File: config.mk
export PLATFORM = asap7
export DESIGN_NAME = alu_flags
export DESIGN_NICKNAME = d
export VERILOG_FILES = /design/src/rtl/alu_flags.sv
export SDC_FILE = /design/constraint.sdc
export NUM_CORES = 1
export LEC_CHECK = 0
export BUFFER_PORTS_ARGS = -buffer_cell BUFx4_ASAP7_75t_R
export CORE_UTILIZATION = 39
export CORNER = TC
export DETAILED_ROUTE_END_ITERATION = 12
export GPL_TIMING_DRIVEN = 0
export PLACE_DENSITY = 0.81
export SETUP_SLACK_MARGIN = 5.0
export SLEW_MARGIN = 20
export SYNTH_ARGS = -nofsm -noshare
export SYNTH_HDL_FRONTEND = slang
export SYNTH_SLANG_ARGS = --single-unit
File: constraint.sdc
# times in ps, capacitances in fF
create_clock -name clk -period 250 [get_ports clk]
set_input_delay 12.5 -clock clk [delete_from_list [all_inputs] [get_ports clk]]
set_output_delay 12.5 -clock clk [all_outputs]
set_load 2 [all_outputs]
File: src/rtl/alu_flags.sv
// Processor status register (P) on the consuming end of the ALU.
// Flag-update requests are registered at issue and merged with the ALU's registered result one cycle later.
module alu_flags #(
  parameter logic [7:0] RESET_P = 8'h34
) (
  input  logic       clk,
  input  logic       rst,
  input  logic [5:0] alu_op_i,
  input  logic       shift_c_i,
  input  logic [7:0] alu_out_i,
  input  logic       sum_c_i,
  input  logic       sum_v_i,
  input  logic       upd_nz_i,
  input  logic       upd_c_i,
  input  logic       upd_v_i,
  input  logic       bit_i,
  input  logic [7:0] operand_i,
  input  logic [2:0] set_clr_i,
  input  logic       load_p_i,
  input  logic [7:0] db_i,
  input  logic       int_mask_i,
  input  logic       push_b_i,
  output logic [7:0] p_o,
  output logic [7:0] p_push_o,
  output logic       c_o
);

  typedef enum logic [2:0] {
    SC_NONE = 3'd0,
    SC_CLC  = 3'd1,
    SC_SEC  = 3'd2,
    SC_CLI  = 3'd3,
    SC_SEI  = 3'd4,
    SC_CLD  = 3'd5,
    SC_SED  = 3'd6,
    SC_CLV  = 3'd7
  } set_clr_e;

  typedef struct packed {
    logic       upd_nz;
    logic       upd_c;
    logic       upd_v;
    logic       bit_op;
    logic       load_p;
    logic       int_mask;
    set_clr_e   set_clr;
    logic       adder;
    logic       shift_c;
    logic [1:0] operand;
    logic [5:0] db;
  } req_t;

  req_t       req_d, req_q;
  logic [7:0] p_d, p_q;
  logic       alu_zero;
  logic       writes_c;
  logic       unused_inputs;

  assign unused_inputs = ^{alu_op_i[5:4], alu_op_i[2:0], operand_i[5:0], db_i[5:4]};

  always_comb begin
    req_d          = '0;
    req_d.upd_nz   = upd_nz_i;
    req_d.upd_c    = upd_c_i;
    req_d.upd_v    = upd_v_i;
    req_d.bit_op   = bit_i;
    req_d.load_p   = load_p_i;
    req_d.int_mask = int_mask_i;
    req_d.set_clr  = set_clr_e'(set_clr_i);
    req_d.adder    = alu_op_i[3];
    req_d.shift_c  = shift_c_i;
    req_d.operand  = operand_i[7:6];
    req_d.db       = {db_i[7:6], db_i[3:0]};
  end

  always_ff @(posedge clk) begin
    if (rst) begin
      req_q <= '0;
    end else begin
      req_q <= req_d;
    end
  end

  assign alu_zero = (alu_out_i == 8'h00);

  // Later assignments win, so the order below is the flag priority.
  always_comb begin
    p_d = p_q;
    if (req_q.upd_nz) begin
      p_d[7] = alu_out_i[7];
      p_d[1] = alu_zero;
    end
    if (req_q.upd_c) begin
      p_d[0] = req_q.adder ? sum_c_i : req_q.shift_c;
    end
    if (req_q.upd_v) begin
      p_d[6] = sum_v_i;
    end
    if (req_q.bit_op) begin
      p_d[7] = req_q.operand[1];
      p_d[6] = req_q.operand[0];
      p_d[1] = alu_zero;
    end
    case (req_q.set_clr)
      SC_CLC:  p_d[0] = 1'b0;
      SC_SEC:  p_d[0] = 1'b1;
      SC_CLI:  p_d[2] = 1'b0;
      SC_SEI:  p_d[2] = 1'b1;
      SC_CLD:  p_d[3] = 1'b0;
      SC_SED:  p_d[3] = 1'b1;
      SC_CLV:  p_d[6] = 1'b0;
      default: ;
    endcase
    if (req_q.load_p) begin
      p_d[7:6] = req_q.db[5:4];
      p_d[3:0] = req_q.db[3:0];
    end
    if (req_q.int_mask) begin
      p_d[2] = 1'b1;
    end
    p_d[5:4] = 2'b11;
  end

  always_ff @(posedge clk) begin
    if (rst) begin
      p_q <= RESET_P | 8'h30;
    end else begin
      p_q <= p_d;
    end
  end

  // Forward the carry being written this cycle so a chained op issued now sees it.
  always_comb begin
    writes_c = req_q.upd_c || req_q.load_p ||
               (req_q.set_clr == SC_CLC) || (req_q.set_clr == SC_SEC);
    c_o      = (writes_c && !rst) ? p_d[0] : p_q[0];
  end

  assign p_o      = p_q;
  assign p_push_o = {p_q[7:6], 1'b1, push_b_i, p_q[3:0]};

endmodule

Word level (Yosys, flattened, before mapping)
Cells that the tools add are included.
{"block": "totals", "reg_bits": 27, "latchBits": 0, "mem_bits_rw": 0, "romBits": 0, "inputBits": 45, "output_inout_bits": 17, "word_cells": 49, "memories": 0}
{"block": "op_classes", "addsub": 0, "mul": 0, "n_div": 0, "n_lt_le_gt_ge": 0, "eq_ne": 7, "shift": 0, "mux": 14, "n_bitwise": 0, "n_reduce_logical": 11}
{"op": "$eq A3 B3 Y1 const B", "count": 4}
{"op": "$reduce_bool A3 Y1", "count": 3}
{"op": "$logic_not A8 Y1", "count": 1}
{"op": "$mux W1", "count": 8}
{"op": "$eq A3 B2 Y1 const B", "count": 2}
{"op": "$pmux W1 S2", "count": 3}
{"op": "$mux W2", "count": 2}
{"op": "$mux W4", "count": 1}
{"op": "$reduce_bool A4 Y1", "count": 1}
{"op": "$eq A3 B1 Y1 const B", "count": 1}
{"op": "$logic_or A1 B1 Y1", "count": 3}
{"op": "$reduce_or A2 Y1", "count": 1}
{"op": "$logic_and A1 B1 Y1", "count": 1}
{"op": "$logic_not A1 Y1", "count": 1}

Longest topological paths before layout
Gate-level depths: netlist (run 1).
{"block": "depth", "depth_word": 5, "mapped_depth": 5, "ltp_nobuf": 4}

Worst setup path before layout (run 1)
Ideal clock, no wire load.
{"block": "synth_timing", "kind": "register to output", "startpoint": "reg req_q[11] (netlist name)", "endpoint": "out c_o", "arrival_ps": 192.8, "required_ps": 237.5, "setup_slack_ps": 44.7, "path_stages_with_launch": 5, "path_buffers": 0, "cell_sequence": "DFFHQNx1 -> XNOR2x1 -> OA211x2 -> OR4x1 -> OA21x2"}
{"block": "synth_between", "elab_chain_len": 5, "elab_cells_between_ends": 8, "classes_between": "2 x eq/ne; 3 x mux; 3 x reduce/logical"}
{"element": "from (decl)", "line": "53", "source": "req_t req_d, req_q;"}
{"element": "from (signal assigned)", "line": "80", "source": "req_q <= req_d;"}
{"element": "parallel branches: the longest is 4 deep, another holds $mux W4"}
{"element": "$mux W1 *", "line": "136", "source": "c_o = (writes_c && !rst) ? p_d[0] : p_q[0];"}
{"element": "to (decl)", "line": "25", "source": "output logic c_o"}
Mark *: on every way between the ends.

Worst setup path after layout (run 1)
Same ends and word-level chain as after synthesis.

==> impl_metrics.ini, run 1 <==
[global_route]
grt_util_all_layers_pct = 6.52
grt_overflow = 0
grt_max_degree = 15
grt_pass1_vias = 1341
grt_pass1_wl_microns = 551

[clocking]
clk_pin_slew_ps = 43
cts_made_buffers = 3
cts_tree = built
htreeDepth = 1
clock_sinks = 25
clockBufferDepth = 2
clk_latency_ps = 51
cts-root-buf = BUFx2

[place]
io_buffer_count = 44
hpwl_microns = 227
gp_congestion = 0.467

[sta]
hold_viol = 0
fin_skew_ps = 4.92
maxSlewViolCount = 0
max_slew_margin_pct = 85.6
period_share_pct = 110
timing.final.ws_setup_ps = -25.9
rsz0062_at_grt = true
max_freq_ghz = 3.62
period_minus_slack_ps = 276
finalSetupTns_ps = -25.9
setup_viol = 1
worst_slew_pin_slew_ps = 45.9

[logic_synthesis]
synth_top_cell_area_share_pct = 48.4
ys.flop_type = DFFHQNx1
syn_avg_cell_area_sq_um = 0.133
ys.warnings.count = 1
netlist_top_cells_count = 25 x DFFHQNx1, 19 x AND2x2, 12 x BUFx2, 12 x INVx1
yosysTopAreaCell = DFFHQNx1
yosysSeqAreaShare_pct = 48.4
syn_inst = 113
synthArstFlopShare_pct = 0
ys_types = 24
ys_top_cells_by_area = DFFHQNx1 48%, AND2x2 11%, BUFx2 5.8%
yosys.cell_count.top_type = DFFHQNx1
ys_ff_latch = 25
synth_area_sq_um = 15.0

[critical_path]
worstSetupStartpointType = flop
cp_max_fo = 4
cp.arrival_ps = 263
endpoint_kind = output port
cp.required_ps = 238
worstSetupPathType = flop to output port

[floorplanning]
die-area_sq_um = 67.4
die_w_microns = 8.21
die_h_microns = 8.21
core_area_sq_um = 36.6
fp-row-count = 22
io_pins = 62
start_util_pct = 41.1

[detailed_routing]
m4WireLength_microns = 34
drt-pass1-iter-count = 3
drc = 0
wl_m2_microns = 94
m3_length_microns = 180
final_antenna_net_count = 0
dr_total_vias = 1274
wl_microns = 331
drt-initial-drc-count = 38
vias_per_cell = 5.02
wire_per_inst_microns = 1.30

[cells_and_area]
syn2layout_area_growth_pct = 65.4
layout-drive-gt1-share_pct = 67.1
seq_area_sq_um = 7.29
multi_input_area_sq_um = 6.14
fill_cells = 173
diodes = 0
nets = 256

[power]
power_uw = 265
irDropWorstVdd_mv = 3.54
powerDensity_mw_per_mm2 = 10600
leakage_nw = 22.7

[min_path]
hold_class = input port to flop

[status]
violations = setup timing
status = finished, violations left

[flow_run]
maxCapViolCount = 0
-- sequential cells by signal, summed over array words and instances, names as in the netlist --
register  flops
p_o           6
req_q        19
-- power by group --
part	internal (mW)	switching (mW)	leakage, nW
logic	0.0480	0.0239	16.5
clock network	0.0292	0.0353	0.512
registers	0.123	0.00514	5.68
-- logic make-up after synthesis --
family | Yosys count | synth area share, %
AND/OR/NAND/NOR | 39 | 23.2
buffers and inverters | 26 | 10.5
flip-flops | 25 | 48.4
AO/OA/AOI/OAI | 21 | 16.5
XOR/XNOR | 1 | 1.16
other | 1 | 0.291
-- per-layer routing --
metal	part of all wire (%)	vias to the layer above	GRT usage [%]
M1	-	551	-
M2	28	625	9.96
M3	54	72	15.3
M4	10	26	3.50
M5	6.3	0	2.96
M6	0	0	0
M7	0	-	0
-- repair_timing --
item / CTS / global route
endpoints found under the setup margin: 1 / 1
hold endpoints to repair: 22 / 0
hold buffers: 43 / 0
pin swaps: 4 / 0
cloned: 0 / 0
setup buffers: 4 / 0
gates resized for setup: 3 / 0
-- critical path, stage by stage (launching register included) --
cell	delay, ps
DFFHQNx1	74
XNOR2x1	28
OA211x2	34
OR4x1	33
OA21x2	26
BUFx6f	17
-- cells in the final DEF (no fill, tap or decap) --
master,count
OAI21x1,1
OR2x2,1
BUFx2,58
AND4x1,2
OA21x2,6
AND3x1,2
BUFx6f,2
AND2x2,19
TIEHIx1,3
BUFx3,4
BUFx4,43
INVx2,1
AOI211x1,1
XNOR2x1,1
OR4x1,3
NAND2x1,5
INVx1,12
BUFx10,1
OR3x1,4
AOI21x1,1
AOI22x1,1
AO21x1,3
NOR2x1,3
AO221x1,1
AOI221x1,1
DFFHQNx1,25
OA211x2,6
-- final timing paths --
check	slack, ps	cells after the start	endpoint	startpoint
worst max-delay path	-26	5	c_o	req_q[11]
worst min register to register	61	2	p_o[7]	req_q[5]
worst max register to register	45	6	p_o[1]	req_q[14]
worst min-delay path	8	4	p_o[3]	rst
-- metrics by stage --
stage | instances | area [sq um] | setup WS (ps) | util, % | hold slack [ps]
after floorplan | 115 | 15.1 | 44.7 | - | 8.97
after global placement | 203 | 20.9 | 17.6 | 57.2 | 37.7
final | 254 | 24.9 | -25.9 | 68.1 | 8.38
after CTS | 254 | 24.9 | -25.4 | 68.1 | 6.05
after global routing | 254 | 24.9 | -33.0 | 68.1 | 6.37
after detailed placement | 203 | 20.9 | 16.3 | 57.2 | 38.5
-- area by class of cell --
type                            count  share of cell area (%)
Clock buffer                        4                    1.70
Timing Repair Buffer               91                    32.2
Buffer                             13                    4.10
Tap cell                           44                    5.16
Sequential cell                    25                    29.3
Multi-Input combinational cell     61                    24.7
Tie cell                            3                   0.527
Inverter                           13                    2.34
Power figures use the tool's default switching activity.
==> run 2, diff against run 1 <==
--- a/config.mk
+++ b/config.mk
@@ -6,6 +6,7 @@
 export NUM_CORES = 1
 export LEC_CHECK = 0
 export BUFFER_PORTS_ARGS = -buffer_cell BUFx4_ASAP7_75t_R
+export CORE_ASPECT_RATIO = 1.5
 export CORE_UTILIZATION = 39
 export CORNER = TC
 export DETAILED_ROUTE_END_ITERATION = 12
==> run 2 against run 1 <==
The run still ends with setup timing unresolved. Flip-flop and latch count did not move. Non-clock buffer count rose by 2. Cell area rose by 1.3%. Sequential power barely moved. Setup slack improved by 2.2 ps. Register-to-register slack got worse by 12 ps. Core utilization rose by 0.83 points. Worst hold slack got worse by 7.3 ps. Critical endpoint unchanged. Largest power group unchanged.
==> impl_metrics.ini, run 2 (synthesized netlist as in run 1, its figures left out) <==
[power]
internal_power_uw = 188
powerDensity_mw_per_mm2 = 9930
seqPwrFrac_pct = 51.2
leakage_nw = 22.7
switching_share_pct = 24.8
p_clk_share_pct = 19.7
irDropWorstVdd_mv = 4.00
pwr-share-comb_pct = 29.0
p_sw_uw = 62.2

[detailed_routing]
final_antenna_net_count = 0
dr_total_vias = 1265
drt-initial-drc-count = 31
drt-pass1-iter-count = 2
wl_microns = 316
vias_per_cell = 4.76
wire_per_inst_microns = 1.19
drc = 0

[cells_and_area]
layout-drive-gt1-share_pct = 67.9
regMostFlops = req_q
diodes = 0
nets = 258
syn2layout_area_growth_pct = 67.6
layout_common_cells = 58 x BUFx2, 43 x BUFx4, 24 x DFFHQNx1, 19 x AND2x2, 12 x INVx1
largest_reg_flops = 19
final_common_cell = BUFx2
fin_util_pct = 68.9
design_area_sq_um = 25.2

[floorplanning]
core_area_sq_um = 36.6
start_util_pct = 41.1
fp-row-count = 27
die-area_sq_um = 67.9
die_h_microns = 9.61
io_pins = 62
die_w_microns = 7.07

[clocking]
cts-root-buf = BUFx2
cts_tree = built
clockBufferDepth = 2
clk_pin_slew_ps = 40
htreeDepth = 1
cts_made_buffers = 3
clock_sinks = 25
clk_latency_ps = 47

[critical_path]
cp.arrival_ps = 261
cp_max_fo = 4
endpoint_kind = output port
cp.required_ps = 238
cp_cell_sequence = XNOR2x1 -> OA211x2 -> OR4x1 -> OA21x2 -> BUFx6f
critPathSlowestCell = DFFHQNx2
worstSetupPathType = flop to output port
critPathMaxStageDelay_ps = 77
worstSetupStartpointType = flop

[sta]
timing.final.ws_setup_ps = -23.7
finalSetupTns_ps = -23.7
hold_viol = 0
max_freq_ghz = 3.65
worst_slew_pin_slew_ps = 43.9
maxSlewViolCount = 0
rsz0062_at_grt = true
fin_skew_ps = 3.56
period_share_pct = 109
period_minus_slack_ps = 274
max_slew_margin_pct = 86.3
setup_viol = 1

[flow_run]
maxCapViolCount = 0

[global_route]
grt_pass1_wl_microns = 514
grt_overflow = 0
grt_util_all_layers_pct = 5.81
grt_pass1_vias = 1374
grt_max_degree = 14

[place]
placed_area_sq_um = 21.2
io_buffer_count = 44
gp_congestion = 0.498
hpwl_microns = 239

[status]
status = finished, violations left
violations = setup timing

[min_path]
hold_class = input port to flop
[run 2: changes by cell type in the layout (fill, tap and decap cells not counted), sizes merged]
cell / previous run / this run
BUF: 108 / 110
[run 2: final timing paths]
check | start | endpoint | slack, ps | cells past startpoint
max reg2reg | req_q[11] | p_o[3] | 33 | 6
max | req_q[11] | c_o | -24 | 5
min | db_i[1] | req_q[1] | 1 | 3
min reg2reg | req_q[13] | p_o[2] | 60 | 2
[run 2: layout make-up]
type                            instances  area [sq um]
Multi-Input combinational cell         61          6.14
Clock buffer                            4         0.292
Fill cell                             170          11.4
Tie cell                                3         0.131
Tap cell                               54          1.57
Buffer                                 13         0.991
Timing Repair Buffer                   93          8.21
Sequential cell                        25          7.30
Inverter                               13         0.583
[run 2: routing by layer]
layer	wire, microns	global-route usage, %	part of all wire, %	vias up
M3	176	14.4	56	67
M1	-	-	-	554
M4	22	2.09	7.0	30
M6	0	0	0	0
M7	0	0	0	-
M5	26	3.01	8.2	0
M2	91	8.29	29	614
[run 2: what timing repair did]
item,in CTS,in global routing
pin swaps,3,0
hold buffers,31,11
setup endpoints to repair,1,1
setup buffers,6,1
endpoints found under the hold margin,21,11
resized for setup,3,0
[run 2: power by group through the flow]
stage,combinational [mW],sequential (mW),clock [mW]
global route,0.0757,0.129,0.0523
detailed placement,0.0576,0.134,0
floorplan,0.0326,0.133,0
CTS,0.0693,0.128,0.0498
finish,0.0727,0.128,0.0493
global placement,0.0565,0.134,0
[run 2: metrics by stage]
step           setup slack, ps  total power, mW  hold WS [ps]  cells
2_1_floorplan             44.7            0.166          8.97    115
5_1_grt                  -30.2            0.257          1.01    266
3_3_place_gp              17.3            0.190          37.8    213
4_1_cts                  -23.4            0.247        0.0174    254
3_5_place_dp              15.5            0.191          38.6    213
6_report                 -23.7            0.250          1.05    266
[run 2: critical path: cells and delay by family, from the launching register on]
family | cells | cell delay (ps)
DFF | 1 | 77
AOI/OAI and AO/OA | 2 | 59
and+or+nand+nor | 1 | 33
xor gates and xnor gates | 1 | 27
buffers and inverters | 1 | 17
